This run uses the IHP SG13G2 PDK with a modified .lib file. The gates' delay, capacitance and power values were changed, so the results differ from those of the original IHP SG13G2. The other PDK files (.lef, .gds, wire RC) are unchanged.

==> src/rtl/seg_scan_mux.sv <==
// seg_scan_mux -- time-multiplexed 7-segment display scanner.
//
// A prescaler divides clk into digit slots of REFRESH_DIV cycles. Each slot
// lights one digit (one-hot SEG_SEL) with its hex-decoded segments plus the
// decimal point (SEG_DATA). The digit/dp/blank inputs are captured into
// snapshot registers at the end of every frame, so a frame never mixes old
// and new values. While en is low the display is dark and the snapshots
// follow the inputs continuously. When scanning restarts, the first slot
// therefore shows the values present on the last disabled cycle.
//
// Build option: define SEG_SCAN_LZB_EN to enable leading-zero blanking. A
// digit other than digit 0 then shows no segments when it and every
// more-significant snapshot digit are zero. Its decimal point still follows
// dp. Digit 0 always shows its value. With the macro undefined, every digit
// decodes normally.
//
// Output map: SEG_DATA[7] = dp, SEG_DATA[6:0] = segments g..a, all active-high.

module seg_scan_mux #(
  parameter int NUM_DIGITS  = 5,      // 1..8 multiplexed digits
  parameter int REFRESH_DIV = 50000   // clk cycles per digit slot, >= 1
) (
  input  logic                    clk,
  input  logic                    rst,
  input  logic                    en,
  input  logic [4*NUM_DIGITS-1:0] digits,
  input  logic [NUM_DIGITS-1:0]   dp,
  input  logic [NUM_DIGITS-1:0]   blank,
  output logic [NUM_DIGITS-1:0]   SEG_SEL,
  output logic [7:0]              SEG_DATA,
  output logic                    frame_done
);

  localparam int CNT_W = (REFRESH_DIV > 1) ? $clog2(REFRESH_DIV) : 1;
  localparam int IDX_W = (NUM_DIGITS > 1) ? $clog2(NUM_DIGITS) : 1;
  localparam logic [CNT_W-1:0] CNT_LAST = CNT_W'(REFRESH_DIV - 1);
  localparam logic [IDX_W-1:0] IDX_LAST = IDX_W'(NUM_DIGITS - 1);

  // Scan state
  logic [CNT_W-1:0] cnt_reg;
  logic [IDX_W-1:0] idx_reg;
  logic             tick;   // last cycle of the current slot
  logic             wrap;   // last cycle of the last slot of the frame

  // Frame-stable copies of the inputs
  logic [4*NUM_DIGITS-1:0] snap_digits_reg;
  logic [NUM_DIGITS-1:0]   snap_dp_reg;
  logic [NUM_DIGITS-1:0]   snap_blank_reg;

  // Per-slot output values and the values for the active slot
  logic [7:0]            slot_data [NUM_DIGITS];
  logic [NUM_DIGITS-1:0] sel_next;
  logic [7:0]            data_next;

  // Hex digit to segments g..a (bit 0 = a).
  function automatic logic [6:0] hex_to_seg(input logic [3:0] h);
    logic [6:0] s;
    case (h)
      4'h0:    s = 7'h3F;
      4'h1:    s = 7'h06;
      4'h2:    s = 7'h5B;
      4'h3:    s = 7'h4F;
      4'h4:    s = 7'h66;
      4'h5:    s = 7'h6D;
      4'h6:    s = 7'h7D;
      4'h7:    s = 7'h07;
      4'h8:    s = 7'h7F;
      4'h9:    s = 7'h6F;
      4'hA:    s = 7'h77;
      4'hB:    s = 7'h7C;
      4'hC:    s = 7'h39;
      4'hD:    s = 7'h5E;
      4'hE:    s = 7'h79;
      default: s = 7'h71;   // 4'hF
    endcase
    return s;
  endfunction

  assign tick = en && (cnt_reg == CNT_LAST);
  assign wrap = tick && (idx_reg == IDX_LAST);

  // Prescaler and digit index; both park at zero while disabled so a
  // re-enable starts a full-length slot on digit 0.
  always_ff @(posedge clk or posedge rst) begin
    if (rst) begin
      cnt_reg <= '0;
      idx_reg <= '0;
    end else if (!en) begin
      cnt_reg <= '0;
      idx_reg <= '0;
    end else begin
      cnt_reg <= tick ? '0 : cnt_reg + CNT_W'(1);
      if (tick) begin
        idx_reg <= (idx_reg == IDX_LAST) ? '0 : idx_reg + IDX_W'(1);
      end
    end
  end

  // Snapshot capture: at each frame boundary, and continuously while dark.
  always_ff @(posedge clk or posedge rst) begin
    if (rst) begin
      snap_digits_reg <= '0;
      snap_dp_reg     <= '0;
      snap_blank_reg  <= '0;
    end else if (!en || wrap) begin
      snap_digits_reg <= digits;
      snap_dp_reg     <= dp;
      snap_blank_reg  <= blank;
    end
  end

  // Per-slot segment pattern from the snapshot, plus the one-hot select.
  genvar gi;
  generate
    for (gi = 0; gi < NUM_DIGITS; gi++) begin : g_slot
      logic [3:0] digit_val;
      logic       lz_blank;
      logic [6:0] seg_val;

      assign digit_val = snap_digits_reg[4*gi +: 4];

`ifdef SEG_SCAN_LZB_EN
      if (gi > 0) begin : g_lzb
        // This digit and everything above it are zero.
        assign lz_blank = (snap_digits_reg[4*NUM_DIGITS-1:4*gi] == '0);
      end else begin : g_units
        assign lz_blank = 1'b0;
      end
`else
      assign lz_blank = 1'b0;
`endif

      assign seg_val        = lz_blank ? 7'h00 : hex_to_seg(digit_val);
      assign slot_data[gi]  = snap_blank_reg[gi] ? 8'h00 : {snap_dp_reg[gi], seg_val};
      assign sel_next[gi]   = (idx_reg == IDX_W'(gi));
    end
  endgenerate

  // AND-OR mux of the active slot's pattern.
  always_comb begin
    data_next = 8'h00;
    for (int i = 0; i < NUM_DIGITS; i++) begin
      if (sel_next[i]) begin
        data_next = data_next | slot_data[i];
      end
    end
  end

  // Registered display outputs and end-of-frame pulse.
  always_ff @(posedge clk or posedge rst) begin
    if (rst) begin
      SEG_SEL    <= '0;
      SEG_DATA   <= 8'h00;
      frame_done <= 1'b0;
    end else if (!en) begin
      SEG_SEL    <= '0;
      SEG_DATA   <= 8'h00;
      frame_done <= 1'b0;
    end else begin
      SEG_SEL    <= sel_next;
      SEG_DATA   <= data_next;
      frame_done <= wrap;
    end
  end

endmodule

==> config.mk <==
export PLATFORM = ihp-sg13g2
export DESIGN_NAME = seg_scan_mux
export DESIGN_NICKNAME = d
export VERILOG_FILES = /design/src/rtl/seg_scan_mux.sv
export SDC_FILE = /design/constraint.sdc
export NUM_CORES = 1
export LEC_CHECK = 0
export BUFFER_PORTS_ARGS = -buffer_cell sg13g2_buf_1
export CAP_MARGIN = 20
export CORE_MARGIN = 18
export CORE_UTILIZATION = 45
export CTS_CLUSTER_DIAMETER = 30
export CTS_CLUSTER_SIZE = 4
export DETAILED_ROUTE_END_ITERATION = 10
export LIB_FILES = /design/modified/sg13g2_stdcell_typ_1p20V_25C.lib
export PLACE_DENSITY = 0.68
export SLEW_MARGIN = 5
export SYNTH_ARGS = -nofsm -noshare
export SYNTH_HDL_FRONTEND = slang
export SYNTH_SLANG_ARGS = --single-unit
==> constraint.sdc <==
create_clock -name clk -period 2.1 [get_ports clk]
set_input_delay 0.42 -clock clk [delete_from_list [all_inputs] [get_ports clk]]
set_output_delay 0.42 -clock clk [all_outputs]
set_load 0.01 [all_outputs]
==> ihp-sg13g2_excerpts/config.mk <==
# Excerpt of ihp-sg13g2/config.mk
# The design's config.mk overrides what is set with ?=.
export DONT_USE_CELLS += \
sg13g2_lgcp_1 \
sg13g2_sighold \
sg13g2_slgcp_1 \
sg13g2_dfrbp_2
export IO_PLACER_V ?= Metal2
export IO_PLACER_H ?= Metal3
export MIN_ROUTING_LAYER    ?= Metal2
export MAX_ROUTING_LAYER    ?= Metal5
==> ihp-sg13g2_excerpts/tech.lef <==
# Excerpt of ihp-sg13g2/lef/sg13g2_tech.lef
LAYER Metal1
  TYPE ROUTING ;
  DIRECTION HORIZONTAL ;
  PITCH 0.42 ;
  WIDTH 0.16 ;
END Metal1
LAYER Metal2
  TYPE ROUTING ;
  DIRECTION VERTICAL ;
  PITCH 0.48 ;
  WIDTH 0.20 ;
END Metal2
LAYER Metal3
  TYPE ROUTING ;
  DIRECTION HORIZONTAL ;
  PITCH 0.42 ;
  WIDTH 0.20 ;
END Metal3
LAYER Metal4
  TYPE ROUTING ;
  DIRECTION VERTICAL ;
  PITCH 0.48 ;
  WIDTH 0.20 ;
END Metal4
LAYER Metal5
  TYPE ROUTING ;
  DIRECTION HORIZONTAL ;
  PITCH 0.42 ;
  WIDTH 0.20 ;
END Metal5
# Excerpt of ihp-sg13g2/lef/sg13g2_stdcell.lef
SITE CoreSite
  CLASS CORE ;
  SIZE 0.48 BY 3.78 ;
END CoreSite
==> ihp-sg13g2_excerpts/setRC.tcl <==
# Excerpt of ihp-sg13g2/setRC.tcl
# kohm/um and pF/um, for estimates until the routed wires are extracted.
set_layer_rc -layer Metal2 -resistance 2.53519E-03 -capacitance 1.69121E-04
set_layer_rc -layer Metal3 -resistance 1.54329E-03 -capacitance 1.82832E-04
set_layer_rc -layer Metal4 -resistance 6.31424E-04 -capacitance 1.66454E-04
set_layer_rc -layer Metal5 -resistance 6.84051E-04 -capacitance 8.57431E-05
set_wire_rc -signal -resistance 2.07259E-03 -capacitance 1.73072E-04
set_wire_rc -clock -resistance 2.48603E-03 -capacitance 1.44812E-04
==> ihp-sg13g2_excerpts/modified/cells.lib <==
/* modified .lib (not the original values) */
/* An excerpt, not the whole library; the values are the modified ones that the flow read. It holds,
   for a selection of cell families, the type with the most instances after synthesis. It also
   covers part of the worst setup path after synthesis. Delay tables are given for some arcs of that
   path, cut to the rows and columns near its slews and loads. Where several tables fit an arc's
   edges, the slowest sets its delay; tables that set no delay on this path are left out. Further
   tables are examples, with their first few index points only. Other cells, attributes and tables
   are omitted. */
/* /design/modified/sg13g2_stdcell_typ_1p20V_25C.lib (modified) */
library (sg13g2_stdcell_typ_1p20V_25C) {
  delay_model : table_lookup;
  capacitive_load_unit (1,pf);
  leakage_power_unit : "1pW";
  time_unit : "1ns";
  voltage_unit : "1V";
  nom_voltage : 1.2;
  power_lut_template (POWER_7x7ds1) {
    variable_1 : input_transition_time;
    variable_2 : total_output_net_capacitance;
  }
  lu_table_template (TIMING_DELAY_7x7ds1) {
    variable_1 : input_net_transition;
    variable_2 : total_output_net_capacitance;
  }
  power_lut_template (passive_POWER_7x1ds1) {
    variable_1 : input_transition_time;
  }
  cell (sg13g2_a21oi_1) {
    area : 9.072;
    cell_leakage_power : 112.187;
    pin (Y) {
      direction : "output";
      function : "!((A1*A2)+B1)";
      max_capacitance : 0.3;
      timing () {
        related_pin : "A1";
        timing_sense : negative_unate;
        timing_type : combinational;
        cell_rise (TIMING_DELAY_7x7ds1) {
          index_1 ("0.0186, 0.0966");
          index_2 ("0.001, 0.0234");
          values ( \
            "0.0581686, 0.221592", \
            "0.0900833, 0.261841" \
          );
        }
      }
    }
    pin (A1) {
      direction : "input";
      capacitance : 0.00373726;
    }
    pin (A2) {
      direction : "input";
      capacitance : 0.00378137;
    }
    pin (B1) {
      direction : "input";
      capacitance : 0.00356908;
    }
  }
  cell (sg13g2_and2_1) {
    area : 9.072;
    cell_leakage_power : 122.473;
    pin (X) {
      direction : "output";
      function : "(A*B)";
      max_capacitance : 0.3;
    }
    pin (A) {
      direction : "input";
      capacitance : 0.00325448;
    }
    pin (B) {
      direction : "input";
      capacitance : 0.00324623;
    }
  }
  cell (sg13g2_and4_2) {
    area : 16.3296;
    pin (X) {
      direction : "output";
      function : "(A*B*C*D)";
      max_capacitance : 0.6;
      timing () {
        related_pin : "C";
        timing_sense : positive_unate;
        timing_type : combinational;
        cell_rise (TIMING_DELAY_7x7ds1) {
          index_1 ("0.0186, 0.0966");
          index_2 ("0.001, 0.0468, 0.078");
          values ( \
            "0.159179, 0.254926, 0.301202", \
            "0.18731, 0.283763, 0.330267" \
          );
        }
      }
    }
    pin (A) {
      direction : "input";
      capacitance : 0.0030383;
    }
    pin (B) {
      direction : "input";
      capacitance : 0.0031905;
    }
    pin (C) {
      direction : "input";
      capacitance : 0.0031877;
    }
    pin (D) {
      direction : "input";
      capacitance : 0.00319629;
    }
  }
  cell (sg13g2_buf_1) {
    area : 7.2576;
    cell_leakage_power : 99.2853;
    pin (X) {
      direction : "output";
      function : "A";
      max_capacitance : 0.3;
    }
    pin (A) {
      direction : "input";
      capacitance : 0.00328192;
    }
  }
  cell (sg13g2_buf_2) {
    area : 9.072;
    pin (X) {
      direction : "output";
      function : "A";
      max_capacitance : 0.6;
      timing () {
        related_pin : "A";
        timing_sense : positive_unate;
        timing_type : combinational;
        cell_rise (TIMING_DELAY_7x7ds1) {
          index_1 ("0.0186, 0.0966");
          index_2 ("0.001, 0.0468, 0.078");
          values ( \
            "0.0403692, 0.0908654, 0.122376", \
            "0.067326, 0.118601, 0.150077" \
          );
        }
      }
    }
    pin (A) {
      direction : "input";
      capacitance : 0.00379793;
    }
  }
  cell (sg13g2_dfrbpq_1) {
    area : 48.9888;
    cell_leakage_power : 735.143;
    pin (Q) {
      direction : "output";
      function : "IQ";
      max_capacitance : 0.3;
      timing () {
        related_pin : "CLK";
        timing_sense : non_unate;
        timing_type : rising_edge;
        cell_rise (TIMING_DELAY_7x7ds1) {
          index_1 ("0.0186, 0.0966, 0.174");
          index_2 ("0.001, 0.0234");
          values ( \
            "0.165691, 0.234849", \
            "0.205516, 0.275284", \
            "0.232725, 0.302365" \
          );
        }
      }
    }
    pin (CLK) {
      direction : "input";
      capacitance : 0.00418222;
      internal_power () {
        rise_power (passive_POWER_7x1ds1) {
          index_1 ("0.0186, 0.0966, 0.174");
          values ( \
            "0.015576, 0.0150313, 0.0150685" \
          );
        }
      }
    }
    pin (D) {
      direction : "input";
      capacitance : 0.00214363;
    }
    pin (RESET_B) {
      direction : "input";
      capacitance : 0.00768086;
    }
    ff (IQ,IQN) {
      clear : "RESET_B'";
      clocked_on : "CLK";
      next_state : "D";
    }
  }
  cell (sg13g2_inv_1) {
    area : 5.4432;
    cell_leakage_power : 49.7725;
    pin (Y) {
      direction : "output";
      function : "!(A)";
      max_capacitance : 0.3;
      timing () {
        related_pin : "A";
        timing_sense : negative_unate;
        timing_type : combinational;
        cell_rise (TIMING_DELAY_7x7ds1) {
          index_1 ("0.0186, 0.0966");
          index_2 ("0.001, 0.0234");
          values ( \
            "0.0176856, 0.0730113", \
            "0.0342567, 0.109546" \
          );
        }
      }
    }
    pin (A) {
      direction : "input";
      capacitance : 0.00432985;
    }
  }
  cell (sg13g2_mux2_1) {
    area : 18.144;
    cell_leakage_power : 192.144;
    pin (X) {
      direction : "output";
      function : "(!S*A0)+(S*A1)";
      max_capacitance : 0.3;
      timing () {
        related_pin : "S";
        timing_sense : negative_unate;
        timing_type : combinational;
        when : "(A0 * !A1)";
        cell_fall (TIMING_DELAY_7x7ds1) {
          index_1 ("0.0186, 0.0966, 0.174");
          index_2 ("0.001, 0.0234");
          values ( \
            "0.148309, 0.219012", \
            "0.184031, 0.254657", \
            "0.206795, 0.277294" \
          );
        }
      }
      internal_power () {
        related_pin : "S";
        rise_power (POWER_7x7ds1) {
          index_1 ("0.0186, 0.0966, 0.174");
          index_2 ("0.001, 0.0234, 0.039");
          values ( \
            "0.0105291, 0.0109705, 0.0110024", \
            "0.0104231, 0.0108422, 0.01091", \
            "0.0103869, 0.0107239, 0.0107953" \
          );
        }
      }
    }
    pin (A0) {
      direction : "input";
      capacitance : 0.0030308;
    }
    pin (A1) {
      direction : "input";
      capacitance : 0.00314422;
    }
    pin (S) {
      direction : "input";
      capacitance : 0.00550484;
    }
  }
  cell (sg13g2_nand2_1) {
    area : 7.2576;
    cell_leakage_power : 102.369;
    pin (Y) {
      direction : "output";
      function : "!(A*B)";
      max_capacitance : 0.3;
    }
    pin (A) {
      direction : "input";
      capacitance : 0.00372285;
    }
    pin (B) {
      direction : "input";
      capacitance : 0.00384177;
    }
  }
  cell (sg13g2_nand3_1) {
    area : 9.072;
    pin (Y) {
      direction : "output";
      function : "!(A*B*C)";
      max_capacitance : 0.3;
      timing () {
        related_pin : "A";
        timing_sense : negative_unate;
        timing_type : combinational;
        cell_fall (TIMING_DELAY_7x7ds1) {
          index_1 ("0.0186, 0.0966");
          index_2 ("0.001, 0.0234, 0.039");
          values ( \
            "0.0606228, 0.248735, 0.377162", \
            "0.0958004, 0.299572, 0.42873" \
          );
        }
      }
    }
    pin (A) {
      direction : "input";
      capacitance : 0.0037149;
    }
    pin (B) {
      direction : "input";
      capacitance : 0.00388224;
    }
    pin (C) {
      direction : "input";
      capacitance : 0.00384313;
    }
  }
  cell (sg13g2_nor2_1) {
    area : 7.2576;
    cell_leakage_power : 127.702;
    pin (Y) {
      direction : "output";
      function : "!(A+B)";
      max_capacitance : 0.3;
      timing () {
        related_pin : "A";
        timing_sense : negative_unate;
        timing_type : combinational;
        cell_rise (TIMING_DELAY_7x7ds1) {
          index_1 ("0.0186, 0.0966");
          index_2 ("0.001, 0.0234");
          values ( \
            "0.0339778, 0.140063", \
            "0.0531446, 0.165272" \
          );
        }
      }
      internal_power () {
        related_pin : "B";
        rise_power (POWER_7x7ds1) {
          index_1 ("0.0186, 0.0966, 0.174");
          index_2 ("0.001, 0.0234");
          values ( \
            "0.00270526, 0.00321125", \
            "0.00260423, 0.00290449", \
            "0.00279085, 0.0028777" \
          );
        }
      }
    }
    pin (A) {
      direction : "input";
      capacitance : 0.00443939;
    }
    pin (B) {
      direction : "input";
      capacitance : 0.00426183;
    }
  }
  cell (sg13g2_o21ai_1) {
    area : 9.072;
    cell_leakage_power : 145.636;
    pin (Y) {
      direction : "output";
      function : "!((A1+A2)*B1)";
      max_capacitance : 0.3;
      timing () {
        related_pin : "A2";
        timing_sense : negative_unate;
        timing_type : combinational;
        cell_rise (TIMING_DELAY_7x7ds1) {
          index_1 ("0.0966, 0.174, 0.3294");
          index_2 ("0.001, 0.0234");
          values ( \
            "0.06856, 0.196554", \
            "0.0846628, 0.2237", \
            "0.107894, 0.274164" \
          );
        }
      }
    }
    pin (A1) {
      direction : "input";
      capacitance : 0.00468645;
    }
    pin (A2) {
      direction : "input";
      capacitance : 0.00464343;
    }
    pin (B1) {
      direction : "input";
      capacitance : 0.00446139;
    }
  }
  cell (sg13g2_or2_1) {
    area : 9.072;
    cell_leakage_power : 168.896;
    pin (X) {
      direction : "output";
      function : "(A+B)";
      max_capacitance : 0.3;
      timing () {
        related_pin : "A";
        timing_sense : positive_unate;
        timing_type : combinational;
        cell_rise (TIMING_DELAY_7x7ds1) {
          index_1 ("0.0186, 0.0966");
          index_2 ("0.001, 0.0234");
          values ( \
            "0.0462207, 0.10032", \
            "0.0766949, 0.131223" \
          );
        }
      }
    }
    pin (A) {
      direction : "input";
      capacitance : 0.00348094;
    }
    pin (B) {
      direction : "input";
      capacitance : 0.00323894;
    }
  }
  cell (sg13g2_xor2_1) {
    area : 14.5152;
    cell_leakage_power : 216.236;
    pin (X) {
      direction : "output";
      function : "(A^B)";
      max_capacitance : 0.3;
      timing () {
        related_pin : "A";
        timing_sense : non_unate;
        timing_type : combinational;
        cell_rise (TIMING_DELAY_7x7ds1) {
          index_1 ("0.0186, 0.0966, 0.174");
          index_2 ("0.001, 0.0234");
          values ( \
            "0.0475682, 0.15444", \
            "0.0707451, 0.181251", \
            "0.0849285, 0.20382" \
          );
        }
      }
    }
    pin (A) {
      direction : "input";
      capacitance : 0.00677942;
    }
    pin (B) {
      direction : "input";
      capacitance : 0.00606002;
    }
  }
}
# results with the modified .lib
The excerpt's cells in the synthesized netlist
cells by type
  library cell                   number  total area (um^2)
  dfrbpq_1                       63      3086.3
  nor2_1                         46      333.8
  mux2_1                         40      725.8
  buf_1                          30      217.7
  nand2_1                        26      188.7
  o21ai_1                        25      226.8
  a21oi_1                        18      163.3
  and2_1                         16      145.2
  inv_1                          14      76.2
  nand3_1                        12      108.9
  xor2_1                         11      159.7
  or2_1                          3       27.2
  buf_2                          2       18.1
  and4_2                         1       16.3
  types not in the excerpt (16)  113     1335.1
  total                          420     6829.1

Cell delays on the worst setup path before layout
Ideal clock, no wire load.

start of the path
  path kind = reg-to-reg
  launch clock arrival = 0.0000 ns

arc by arc
  library cell  pins      edges         slew at the input (ns)  load capacitance (pF)  arc delay (ns)  arrival at the output (ns)
  dfrbpq_1      CLK to Q  rise to rise  0.0000                  0.0217                 0.2198          0.2198
  and4_1        D to X    rise to rise  0.1022                  0.0039                 0.1744          0.3942
  buf_2         A to X    rise to rise  0.0413                  0.0284                 0.0785          0.4727
  and4_2        C to X    rise to rise  0.0495                  0.0155                 0.2008          0.6735
  nand3_1       A to Y    rise to fall  0.0646                  0.0126                 0.1838          0.8573
  o21ai_1       A2 to Y   fall to rise  0.1918                  0.0039                 0.1055          0.9628
  buf_2         A to X    rise to rise  0.0788                  0.0434                 0.1085          1.0713
  buf_8         A to X    rise to rise  0.0706                  0.0556                 0.0739          1.1452
  mux2_1        S to X    rise to fall  0.0308                  0.0022                 0.1575          1.3028

at the end point
  arrival time = 1.3028 ns
  data required time = 1.9687 ns
  setup slack = 0.6659 ns

# results with the modified .lib
==> results.py <==
metrics = {
    "floorplan": {
        "die-area_mm2": 0.0253,
        "die_w_um": 159,
        "start_util_pct": 45.9,
        "ios": 47,
        "rows": 32,
        "core_area_mm2": 0.0149,
        "taps": 0,
        "die_y_um": 159,
    },
    "hold_path": {
        "hold_class": "reg2reg",
    },
    "power_and_ir_drop": {
        "powerDensity_mw_per_mm2": 539,
        "power.total_mw": 4.07,
        "peakVddDrop_uv": 6790,
        "power.leakage_nw": 624,
    },
    "setup_path": {
        "crit_required_ns": 2.24,
        "timing.reg2reg.setup_slack_ns": 0.31,
        "start_kind": "register",
        "cp-end-kind": "register",
        "path_class": "reg2reg",
        "cp.arrival_ns": 1.93,
        "critPathMaxFanout": 8,
    },
    "clock_tree": {
        "numCtsBuffers": 17,
        "cts_tree": "built",
        "cts-hold-fix-buffers": 0,
        "cts_root_buffer": "buf_4",
        "cts_setup_buffers": 0,
        "htree_levels": 4,
        "clock_path_buffers": 2,
        "clk_pin_slew_ns": 0.02,
        "cts_resized": 0,
        "cts.sinks": 63,
        "clk_latency_ns": 0.27,
    },
    "timing": {
        "maxSlewHeadroom_pct": 83.6,
        "post-route-period-util_pct": 85.3,
        "tns_ns": 0,
        "slew_viol_final": 0,
        "max_freq_mhz": 558,
        "setup_ws_ns": 0.308,
        "tightest_slew_ns": 0.411,
        "finalCriticalPeriod_ns": 1.79,
        "setup_viol": 0,
        "hold_violations": 0,
        "drv_fanout": 1,
        "rsz0062_at_grt": "false",
        "skew_ns": 0.00691,
    },
    "detailed_routing": {
        "wl_per_cell_um": 25.1,
        "via_count": 3095,
        "drtIter0Drc": 235,
        "final_antenna_net_count": 0,
        "wl_mm": 12.3,
        "drtPass1Iterations": 4,
        "remaining_drc_errors": 0,
        "vias_per_cell": 6.30,
    },
    "synthesis": {
        "avgSynthCellArea_um2": 16.3,
        "ys_seq_elements": 63,
        "synth_top_area_share_pct": 45.2,
        "netlist_area_mm2": 0.00683,
        "synth.distinct_cells": 30,
        "synthFlopType": "dfrbpq_1",
        "ys_seq_area_share_pct": 45.2,
        "syn_inst": 420,
        "synth.area.top_cells": "dfrbpq_1, mux2_1, nor2_1",
        "yosysWarnings": 1,
        "syn-num-nets": 453,
        "yosys.area.top_type": "dfrbpq_1",
    },
    "global_routing": {
        "grt_usage_pct": 6.81,
        "grt_pass1_vias": 3160,
        "gr-total-overflow": 0,
        "grt_max_degree": 17,
        "antenna_found_initial": 0,
        "grt_pass1_wl_mm": 19.9,
    },
    "final_layout": {
        "largest_reg_flops": 20,
        "antenna_cells": 0,
        "post_route_cells_drive_above_1_share_pct": 4.48,
        "area_delta_synth_final_pct": 10.7,
        "nNetsFinal": 525,
        "fin_cells": 491,
    },
    "run_status": {
        "status": "finished with violations",
        "violations": "fanout limit",
    },
    "placement": {
        "gp_congestion": 0.501,
        "dp_slack_ns": 0.316,
        "numPlacedInstances": 473,
        "hpwl_mm": 9.61,
        "port_buffers": 46,
    },
    "run": {
        "maxCapViolations": 0,
    },
}
logic make-up (layout without fill, tap and decap cells):
| logic type | Yosys count | in the layout | synth area share (%) |
|---|---|---|---|
| simple gates | 176 | 176 | 23.0 |
| compound gates | 71 | 71 | 11.2 |
| flops | 63 | 63 | 45.2 |
| buf+inv | 49 | 120 | 5.61 |
| mux | 40 | 40 | 10.6 |
| xor+xnor | 21 | 21 | 4.46 |
cell type report:
| cell class | count | area (um2) |
|---|---|---|
| fillers | 859 | 7300 |
| repair buffers | 88 | 642 |
| inverters | 14 | 76.2 |
| clock buffers | 17 | 392 |
| clock inverters | 1 | 5.44 |
| multi-input cells | 308 | 3360 |
| flip-flops and latches | 63 | 3090 |
synth_stat cells, types with 13 or more instances:
cell	n
a21oi_1	18
a221oi_1	16
and2_1	16
buf_1	30
dfrbpq_1	63
inv_1	14
mux2_1	40
nand2_1	26
nand2b_1	14
nor2_1	46
nor2b_1	13
nor3_1	19
o21ai_1	25
worst max-delay path: stages, from the launching register on:
cell,delay [ns]
dfrbpq_1,0.25
and4_1,0.28
and4_2,0.24
nand3_1,0.21
o21ai_1,0.15
buf_2,0.14
buf_1,0.17
mux2_1,0.22
routing by layer:
metal   vias to the layer above  track usage [%]  routed length [um]
Metal4                        0           0.0713                 333
Metal2                     1376             17.3                6430
Metal1                     1661                -                   -
Metal3                       58             10.7                5570
Metal5                        -                0                   0
where the power goes:
part | total [mW] | internal, mW | switching (mW)
sequential | 2.45 | 2.39 | 0.0528
combinational | 0.419 | 0.201 | 0.218
clock | 1.21 | 0.769 | 0.437
total | 4.07 | 3.37 | 0.708
metrics by stage:
step | hold WS (ns) | utilization [%] | cell area [um2]
after floorplan | 0.301 | - | 6830
after global placement | 0.317 | 48.2 | 7170
after detailed placement | 0.321 | 48.2 | 7170
after CTS | 0.320 | 50.9 | 7560
after global routing | 0.304 | 50.9 | 7560
final | 0.329 | 50.9 | 7560
path summary, 6_finish.rpt:
path / startpoint / to / cells past startpoint
max: cnt_reg[0] / snap_digits_reg[17] / 7
min: cnt_reg[0] / cnt_reg[0] / 1
max reg2reg: cnt_reg[0] / snap_digits_reg[17] / 7
min reg2reg: cnt_reg[0] / cnt_reg[0] / 1
max in group asynchronous: rst / SEG_DATA[6] / 4
min in group asynchronous: rst / cnt_reg[6] / 3
layout by cell type, fill, tap and decap left out, types with 6 or more instances in the layout:
cell	count
nor4_1	6
inv_1	15
nand4_1	9
nor2_1	46
buf_8	16
nand2b_1	14
and2_1	16
xor2_1	11
a22oi_1	7
o21ai_1	25
nor3_1	19
nand3_1	12
buf_1	86
nor2b_1	13
mux2_1	40
a21oi_1	18
xnor2_1	10
nand2_1	26
dfrbpq_1	63
a221oi_1	16
(Power assumes the default switching activity.)
